File: config.mk
export PLATFORM = ihp-sg13g2
export DESIGN_NAME = idex_alu_ctrl
export DESIGN_NICKNAME = d
export VERILOG_FILES = /design/src/rtl/alu_pkg.sv /design/src/rtl/alu_dec.sv /design/src/rtl/idex_alu_ctrl.sv
export SDC_FILE = /design/constraint.sdc
export NUM_CORES = 1
export LEC_CHECK = 0
export BUFFER_PORTS_ARGS = -buffer_cell sg13g2_buf_2
export CORE_MARGIN = 25
export CORE_UTILIZATION = 42
export CTS_CLUSTER_DIAMETER = 120
export CTS_CLUSTER_SIZE = 5
export DETAILED_ROUTE_END_ITERATION = 8
export MAX_ROUTING_LAYER = Metal4
export PLACE_DENSITY = 0.78
export SLEW_MARGIN = 20
export SYNTH_ARGS = -nofsm -noshare
export SYNTH_HDL_FRONTEND = slang
export SYNTH_SLANG_ARGS = --single-unit
File: constraint.sdc
create_clock -name clk -period 0.95 [get_ports clk]
set_input_delay 0.19 -clock clk [delete_from_list [all_inputs] [get_ports clk]]
set_output_delay 0.19 -clock clk [all_outputs]
set_load 0.03 [all_outputs]
File: src/rtl/alu_pkg.sv
// Shared ALU opcode and RISC-V major-opcode constants for the ID/EX control stage and the ALU.
package alu_pkg;
    localparam int DATA_W = 64;

    localparam logic [3:0] ALU_ADD  = 4'b0000;
    localparam logic [3:0] ALU_SUB  = 4'b1000;
    localparam logic [3:0] ALU_SLL  = 4'b0001;
    localparam logic [3:0] ALU_SLT  = 4'b0010;
    localparam logic [3:0] ALU_SLTU = 4'b0011;
    localparam logic [3:0] ALU_XOR  = 4'b0100;
    localparam logic [3:0] ALU_SRL  = 4'b0101;
    localparam logic [3:0] ALU_SRA  = 4'b1101;
    localparam logic [3:0] ALU_OR   = 4'b0110;
    localparam logic [3:0] ALU_AND  = 4'b0111;

    localparam logic [6:0] OPC_OP     = 7'b0110011;
    localparam logic [6:0] OPC_OP_IMM = 7'b0010011;
    localparam logic [6:0] OPC_LOAD   = 7'b0000011;
    localparam logic [6:0] OPC_STORE  = 7'b0100011;
    localparam logic [6:0] OPC_BRANCH = 7'b1100011;
    localparam logic [6:0] OPC_LUI    = 7'b0110111;
    localparam logic [6:0] OPC_AUIPC  = 7'b0010111;
    localparam logic [6:0] OPC_JAL    = 7'b1101111;
    localparam logic [6:0] OPC_JALR   = 7'b1100111;
endpackage

File: src/rtl/alu_dec.sv
// Combinational ALU-control decode: selects ALU operands and opcode from the raw instruction.
// Optional illegal-instruction flag under IDEX_ILLEGAL_DETECT_EN.
module alu_dec
    import alu_pkg::*;
#(
    parameter int DATA_W = 64
) (
    input  logic [31:0]       instr,
    input  logic [DATA_W-1:0] pc,
    input  logic [DATA_W-1:0] rs1_data,
    input  logic [DATA_W-1:0] rs2_data,
    input  logic [DATA_W-1:0] imm,
`ifdef IDEX_ILLEGAL_DETECT_EN
    output logic              illegal,
`endif
    output logic [DATA_W-1:0] alu_a,
    output logic [DATA_W-1:0] alu_b,
    output logic [3:0]        alu_op,
    output logic              is_branch,
    output logic [2:0]        br_funct3
);
    logic [6:0] opcode;
    logic [2:0] funct3;
    logic       unused_instr_bits;

    assign opcode            = instr[6:0];
    assign funct3            = instr[14:12];
    assign unused_instr_bits = ^{instr[31:15], instr[11:7]};

    always_comb begin
        alu_a     = '0;
        alu_b     = '0;
        alu_op    = ALU_ADD;
        is_branch = 1'b0;
        br_funct3 = 3'b000;
        case (opcode)
            OPC_OP: begin
                alu_op = {instr[30], funct3};
                alu_a  = rs1_data;
                alu_b  = rs2_data;
            end
            OPC_OP_IMM: begin
                // Only SRAI carries instr[30] into the opcode; for other I-ops it is immediate bits.
                alu_op = {(funct3 == 3'b101) & instr[30], funct3};
                alu_a  = rs1_data;
                alu_b  = imm;
            end
            OPC_LOAD, OPC_STORE: begin
                alu_a = rs1_data;
                alu_b = imm;
            end
            OPC_BRANCH: begin
                is_branch = 1'b1;
                br_funct3 = funct3;
                alu_a     = rs1_data;
                alu_b     = rs2_data;
                case (funct3[2:1])
                    2'b10:   alu_op = ALU_SLT;
                    2'b11:   alu_op = ALU_SLTU;
                    default: alu_op = ALU_SUB;
                endcase
            end
            OPC_LUI:   alu_b = imm;
            OPC_AUIPC: begin
                alu_a = pc;
                alu_b = imm;
            end
            OPC_JAL, OPC_JALR: begin
                alu_a = pc;
                alu_b = DATA_W'(4);
            end
            default: ;
        endcase
    end

`ifdef IDEX_ILLEGAL_DETECT_EN
    always_comb begin
        illegal = 1'b0;
        case (opcode)
            OPC_OP:
                illegal = !((instr[31:25] == 7'b0000000) || (instr[31:25] == 7'b0100000));
            OPC_OP_IMM:
                if ((funct3 == 3'b001) || (funct3 == 3'b101))
                    illegal = !((instr[31:26] == 6'b000000) || (instr[31:26] == 6'b010000));
            OPC_LOAD, OPC_STORE, OPC_BRANCH, OPC_LUI, OPC_AUIPC, OPC_JAL, OPC_JALR: ;
            default: illegal = 1'b1;
        endcase
    end
`endif
endmodule

File: src/rtl/idex_alu_ctrl.sv
// ID/EX handshake register for ALU control; decode lives in alu_dec.
// Optional `illegal` output enabled by IDEX_ILLEGAL_DETECT_EN.
module idex_alu_ctrl
    import alu_pkg::*;
#(
    parameter int DATA_W = 64
) (
    input  logic              clk,
    input  logic              rst_n,
    input  logic              in_valid,
    output logic              in_ready,
    input  logic [31:0]       instr,
    input  logic [DATA_W-1:0] pc,
    input  logic [DATA_W-1:0] rs1_data,
    input  logic [DATA_W-1:0] rs2_data,
    input  logic [DATA_W-1:0] imm,
    input  logic              flush,
    output logic              out_valid,
    input  logic              out_ready,
`ifdef IDEX_ILLEGAL_DETECT_EN
    output logic              illegal,
`endif
    output logic [DATA_W-1:0] alu_a,
    output logic [DATA_W-1:0] alu_b,
    output logic [3:0]        alu_op,
    output logic              is_branch,
    output logic [2:0]        br_funct3
);
    logic [DATA_W-1:0] dec_a, dec_b;
    logic [3:0]        dec_op;
    logic              dec_br;
    logic [2:0]        dec_f3;

    logic              vld_p1;
    logic [DATA_W-1:0] alu_a_p1, alu_b_p1;
    logic [3:0]        alu_op_p1;
    logic              br_p1;
    logic [2:0]        f3_p1;
`ifdef IDEX_ILLEGAL_DETECT_EN
    logic              dec_ill;
    logic              ill_p1;
`endif

    alu_dec #(.DATA_W(DATA_W)) u_dec (
        .instr     (instr),
        .pc        (pc),
        .rs1_data  (rs1_data),
        .rs2_data  (rs2_data),
        .imm       (imm),
`ifdef IDEX_ILLEGAL_DETECT_EN
        .illegal   (dec_ill),
`endif
        .alu_a     (dec_a),
        .alu_b     (dec_b),
        .alu_op    (dec_op),
        .is_branch (dec_br),
        .br_funct3 (dec_f3)
    );

    assign in_ready = !vld_p1 || out_ready;

    // ID -> EX boundary
    always_ff @(posedge clk or negedge rst_n) begin
        if (!rst_n) begin
            vld_p1    <= 1'b0;
            alu_a_p1  <= '0;
            alu_b_p1  <= '0;
            alu_op_p1 <= ALU_ADD;
            br_p1     <= 1'b0;
            f3_p1     <= 3'b000;
`ifdef IDEX_ILLEGAL_DETECT_EN
            ill_p1    <= 1'b0;
`endif
        end else if (flush) begin
            // Kill only the control bits; operand registers keep their last contents.
            vld_p1 <= 1'b0;
            br_p1  <= 1'b0;
        end else if (in_valid && in_ready) begin
            vld_p1    <= 1'b1;
            alu_a_p1  <= dec_a;
            alu_b_p1  <= dec_b;
            alu_op_p1 <= dec_op;
            br_p1     <= dec_br;
            f3_p1     <= dec_f3;
`ifdef IDEX_ILLEGAL_DETECT_EN
            ill_p1    <= dec_ill;
`endif
        end else if (in_ready) begin
            vld_p1 <= 1'b0;
        end
    end

    assign out_valid = vld_p1;
    assign alu_a     = alu_a_p1;
    assign alu_b     = alu_b_p1;
    assign alu_op    = alu_op_p1;
    assign is_branch = br_p1;
    assign br_funct3 = f3_p1;
`ifdef IDEX_ILLEGAL_DETECT_EN
    assign illegal   = ill_p1;
`endif
endmodule

==> results.py, run 1 <==
metrics = {
    "clock_tree": {
        "cts_tree": "done",
        "numCtsBuffers": 49,
        "h-tree-depth": 5,
        "cts_buffer_depth": 3,
        "cts_root_buffer": "buf_8",
        "cts_sinks": 137,
        "cts.clk_slew.worst_paths_ns": 0.03,
        "clock_latency_ns": 0.36,
    },
    "timing": {
        "worst-slew-pin-transition_ns": 0.226,
        "fin_skew_ns": 0.00544,
        "final.period_utilization_pct": 130,
        "fin_tns_setup_ns": -27.07,
        "fin_crit_ns": 1.24,
        "layout_setup_ws_ns": -0.286,
        "drv_fanout": 1,
        "setup_viol": 137,
        "hold_viol": 0,
        "slew_headroom_pct": 91.0,
        "fmax_mhz": 809,
        "rsz0062_at_grt": "yes",
        "slew_violations": 0,
    },
    "placed_design": {
        "pre_cts_slack_ns": -0.312,
        "io_buffers": 409,
        "gp_congestion": 0.806,
        "hpwl_um": 37800,
    },
    "worst_setup_path": {
        "cpMostUsedCell": "buf_8",
        "worst_ep_arrival_time_ns": 1.46,
        "crit_fanout": 8,
        "worst_setup_path_end_kind": "register",
        "critPathLaunchType": "register",
        "required_ns": 1.18,
        "crit_slowest_cell": "dfrbpq_2",
        "worstPathCellList": "nor2b_2 -> buf_2 -> nor4_2 -> buf_8 -> buf_16 -> buf_8 -> nand4_1 -> nand3_1",
        "max_stage_delay_ns": 0.18,
        "path_class": "register to register",
    },
    "final_layout": {
        "seqCellArea_um2": 6720,
        "fillerInstances": 1092,
        "final_layout_size_suffix_gt1_share_pct": 41.1,
        "area_growth_pct": 79.2,
        "multi_input_area_um2": 4700,
        "nets": 1838,
        "n_antenna_cell": 0,
    },
    "routing": {
        "first_pass_iters": 5,
        "drtIter0Drc": 1079,
        "via_per_inst": 6.29,
        "routedWlPerCell_um": 35.7,
        "drt_wl_total_um": 55500,
        "postRouteAntennaNets": 0,
        "vias": 9767,
        "drc_errors": 0,
    },
    "synthesis": {
        "synthMostInstantiatedCell": "dfrbpq_1",
        "synth_comb_area_leader": "simple AND/OR/NAND/NOR gates",
        "synthTopCellsByArea": "dfrbpq_1 (52%), nand3_1 (9.4%), inv_1 (5.5%), nand4_1 (5.5%), a22oi_1 (5.4%)",
        "yosys.area_share.simple_pct": 21.0,
        "yosysWarningCount": 1,
        "syn_area_um2": 13000,
        "synth_common_cells": "dfrbpq_1 (137), nand3_1 (134), inv_1 (131)",
        "seq_area_frac_synth_pct": 51.8,
        "synth.top_cell.area_share_pct": 51.8,
        "ys_ff_latch": 137,
        "synth.avg_cell_area_um2": 15.3,
        "synth_top_cell_by_area": "dfrbpq_1",
        "synthesis.nets": 1142,
        "synthMuxAreaShare_pct": 0,
        "synth_xor_area_share_pct": 0,
        "synth_ff_type": "dfrbpq_1",
        "syn_inst": 849,
        "synth_compound_area_share_pct": 15.1,
        "synthDistinctLibCells": 25,
    },
    "grt": {
        "overflow": 0,
        "grt_start_max_net_pins": 17,
        "grt.total_usage_pct": 18.3,
        "grt_pass1_wl_um": 75800,
        "grt_pass1_vias": 9447,
        "antenna_found_initial": 0,
    },
    "floorplan": {
        "dieHeight_um": 226,
        "rows": 46,
        "core_area_um2": 30500,
        "die-area_um2": 50900,
        "taps": 0,
        "start_util_pct": 42.5,
        "die_x_um": 226,
        "ios": 431,
    },
    "pwr": {
        "leakage_uw": 0.762,
        "p_total_uw": 17300,
        "max-vdd-ir-drop_v": 0.0231,
        "power_per_cell_area_nw_per_um2": 746,
    },
    "outcome": {
        "outcome": "complete, but fails checks",
        "violations": "fanout limit, setup timing",
    },
    "worst_hold_path": {
        "min_path_type": "input pin to register",
    },
    "run": {
        "cap_violations": 0,
    },
}
[layer usage]
metal | wire length (µm) | part of all wire (%) | vias up | GRT usage [%]
Metal1 | - | - | 4455 | -
Metal2 | 26800 | 48 | 4704 | 32.6
Metal3 | 24500 | 44 | 608 | 20.9
Metal4 | 4180 | 7.5 | 0 | 0.841
Metal5 | 0 | 0 | - | -
[worst paths after layout]
path                       slack [ns]  cells past startpoint   endpoint      start
max                             -0.29                      8  alu_b[13]  out_valid
min                              0.03                      3  alu_b[48]    imm[48]
max reg2reg                     -0.29                      8  alu_b[13]  out_valid
min reg2reg                      0.28                      2  alu_op[2]  alu_op[2]
max in group asynchronous        0.48                      3  alu_b[39]      rst_n
min in group asynchronous        0.18                      2  alu_b[44]      rst_n
[power by group]
group | internal [µW] | switching (µW)
sequential | 8050 | 71.9
combinational | 1030 | 979
clock | 5010 | 2180
total | 14100 | 3230
[final cells by class]
class | count | area share, %
flip-flops and latches | 137 | 28.9
repair buffers | 726 | 41.0
clock buffers | 49 | 6.48
inverters | 132 | 3.12
clock inverters | 9 | 0.211
multi-input cells | 499 | 20.3
[sequential cells by signal, summed over array words and instances (netlist names)]
signal     count
alu_a         64
alu_op         4
out_valid      1
br_funct3      3
is_branch      1
alu_b         64
[repair_timing]
| item | in CTS | in global routing |
|---|---|---|
| endpoints found under the hold margin | 61 | 6 |
| endpoints found under the setup margin | 137 | 140 |
| pin swaps | 141 | 48 |
| hold buffers | 61 | 7 |
| gates resized for setup | 127 | 39 |
| setup buffers | 24 | 18 |
[cells in the final DEF (no fill, tap or decap), drive strengths merged]
master and count:
nor4 1, dlygate4sd3 68, nand3 134, or2 2, a22oi 65, nand2b 10, and3 1, inv 141
nand2 72, nor2b 4, o21ai 69, nor3 1, a21oi 66, nand4 65, and2 3, nor2 2
buf 707, nand3b 2, a21o 2, dfrbpq 137
[metrics by stage]
step,util (%),instance area (µm²),hold slack [ns],std cells
5_1_grt,76.2,23200,-0.00572,1552
3_3_place_gp,60.7,18500,0.274,1393
4_1_cts,74.4,22700,0.000369,1536
6_report,76.2,23200,0.0262,1552
3_5_place_dp,60.7,18500,0.282,1393
2_1_floorplan,-,13300,0.243,849
[cells by family (layout without fill, tap and decap cells)]
group                  after synthesis  after routing
AOI/OAI and AO/OA                  202            202
DFF                                137            137
and+or+nand+nor                    297            297
buffers and inverters              213            916
[worst max-delay path: cells and delay by family (launching register included)]
kind | cells | cell delay (ns)
flip-flops | 1 | 0.18
AND/OR/NAND/NOR | 4 | 0.47
buffers and inverters | 4 | 0.45
(Power assumes the default switching activity.)
==> run 2: changes to the inputs <==
BUFFER_PORTS_ARGS = default   (was -buffer_cell sg13g2_buf_2)
CORE_UTILIZATION = 56   (was 42)
DONT_BUFFER_PORTS = 1   (was default)
==> run 2 against run 1 <==
The run ends with hold timing, fanout limit, setup timing unresolved. Non-clock buffer count decreased by 363. Power increased by 0.37%. Largest cell class unchanged. Routed wire length increased by 9.6%. Global-route usage increased by 5.4 points. Design area decreased by 12%. First-iteration DRC count increased by 50%. Register-to-register slack about the same.
==> results.py, run 2 (synthesis results as in run 1) <==
metrics = {
    "routing": {
        "postRouteAntennaNets": 0,
        "routedWlPerCell_um": 51.1,
        "drtIter0Drc": 1620,
        "via_per_inst": 8.17,
        "vias": 9710,
        "drc_errors": 0,
        "first_pass_iters": 8,
        "drt_wl_total_um": 60800,
    },
    "timing": {
        "slew_violations": 0,
        "layout_setup_ws_ns": -0.294,
        "rsz0062_at_grt": "yes",
        "fmax_mhz": 804,
        "fin_skew_ns": 0.0104,
        "worst-slew-pin-transition_ns": 0.851,
        "slew_headroom_pct": 66.1,
        "fin_crit_ns": 1.24,
        "hold_viol": 100,
        "drv_fanout": 2,
        "fin_tns_setup_ns": -25.36,
        "final.period_utilization_pct": 131,
        "setup_viol": 162,
        "hold_slack_ns": -0.0482,
    },
    "grt": {
        "grt_pass1_vias": 8699,
        "overflow": 0,
        "antenna_found_initial": 0,
        "grt.total_usage_pct": 23.7,
        "grt_pass1_wl_um": 77800,
        "grt_start_max_net_pins": 132,
    },
    "worst_setup_path": {
        "crit_fanout": 8,
        "max_stage_delay_ns": 0.21,
        "critPathTopFamily": "simple AND/OR/NAND/NOR gates",
        "worstPathCellList": "nor2b_2 -> nor4_2 -> buf_8 -> buf_16 -> buf_16 -> nand4_1 -> nand3_1",
        "crit_slowest_cell": "nand4_1",
        "r2r_start": "out_valid",
        "worst_setup_path_end_kind": "register",
        "critPathLaunchType": "register",
        "cpMostUsedCell": "buf_16",
        "required_ns": 1.18,
        "critPathLaunch": "out_valid",
        "worst_ep_arrival_time_ns": 1.47,
        "path_buf_inv": 3,
        "path_class": "register to register",
    },
    "pwr": {
        "seqPwrFrac_pct": 47.9,
        "power_per_cell_area_nw_per_um2": 850,
        "max-vdd-ir-drop_v": 0.0131,
        "switching_share_pct": 19.7,
        "clkPwrFrac_pct": 43.3,
        "internal-power_uw": 14000,
        "switchingPower_uw": 3430,
        "leakage_uw": 0.421,
        "power_frac_comb_pct": 8.8,
    },
    "floorplan": {
        "die_x_um": 202,
        "dieHeight_um": 202,
        "taps": 0,
        "start_util_pct": 58.0,
        "rows": 39,
        "ios": 431,
        "core_area_um2": 22400,
        "die-area_um2": 40900,
    },
    "clock_tree": {
        "h-tree-depth": 5,
        "cts_buffer_depth": 3,
        "cts_root_buffer": "buf_8",
        "cts_sinks": 137,
        "cts.clk_slew.worst_paths_ns": 0.03,
        "cts_tree": "done",
        "numCtsBuffers": 49,
        "clock_latency_ns": 0.38,
    },
    "final_layout": {
        "final_layout_size_suffix_gt1_share_pct": 17.2,
        "mostFrequentLayoutCell": "dlygate4sd3_1",
        "area_growth_pct": 57.9,
        "n_antenna_cell": 0,
        "nets": 1475,
        "final_util_pct": 91.5,
        "most-common-layout-cells": "dlygate4sd3_1 (200), inv_1 (140), dfrbpq_1 (136)",
        "fillerInstances": 439,
    },
    "outcome": {
        "outcome": "complete, but fails checks",
        "violations": "hold timing, fanout limit, setup timing",
    },
    "worst_hold_path": {
        "min_path_type": "input pin to async pin",
    },
    "run": {
        "cap_violations": 0,
    },
    "placed_design": {
        "io_buffers": 0,
        "hpwl_um": 32100,
        "gp_congestion": 0.835,
    },
}
run 2: changes by cell type in the layout (fill, tap and decap cells not counted), sizes merged:
cell         previous run  this run
buf                   707       212
dlygate4sd3            68       200
run 2: final timing paths:
kind / slack [ns] / end / cells past startpoint
min: -0.05 / alu_a[23] / 0
min reg2reg: 0.41 / alu_op[2] / 2
max in group asynchronous: -0.16 / alu_a[61] / 1
max reg2reg: -0.29 / alu_b[28] / 7
max: -0.29 / alu_b[28] / 7
min in group clk: -0.02 / alu_b[56] / 2
run 2: area by class of cell:
type                       instances  area [µm²]  share of cell area [%]
timing repair buffer             363        6730                    32.9
sequential                       137        6710                    32.8
multi-input combinational        499        4750                    23.2
clock buffer                      49        1500                    7.35
inverter                         132         724                    3.54
clock inverter                     9        49.0                   0.239
run 2: power by group through the flow:
| stage | combinational (µW) | clock, µW | sequential, µW |
|---|---|---|---|
| global placement | 610 | 0 | 8370 |
| global route | 1590 | 7740 | 8330 |
| detailed placement | 642 | 0 | 8370 |
| CTS | 1280 | 7180 | 8310 |
| floorplan | 454 | 0 | 8320 |
| finish | 1530 | 7530 | 8320 |
run 2: repair_timing:
action	in CTS	in global routing
hold buffers	195	5
hold endpoints to repair	143	4
setup buffers	17	22
gates resized for setup	110	50
setup endpoints to repair	137	137
pin swaps	150	28
run 2: per-layer routing:
metal   track usage, %  wire (µm)
Metal3            25.6      25700
Metal2            42.1      26500
Metal4            3.01       8620
Metal5               -          0
run 2: metrics by stage:
step	power (µW)	hold slack (ns)	setup WS [ns]	cell area (µm²)	instances
6_report	17400	-0.0482	-0.294	20500	1189
5_1_grt	17700	-0.0394	-0.331	20500	1189
4_1_cts	16800	-0.0371	-0.200	19800	1167
3_5_place_dp	9010	0.246	-0.411	13900	899
3_3_place_gp	8980	0.245	-0.230	13900	896
2_1_floorplan	8770	0.243	-0.0272	13300	849
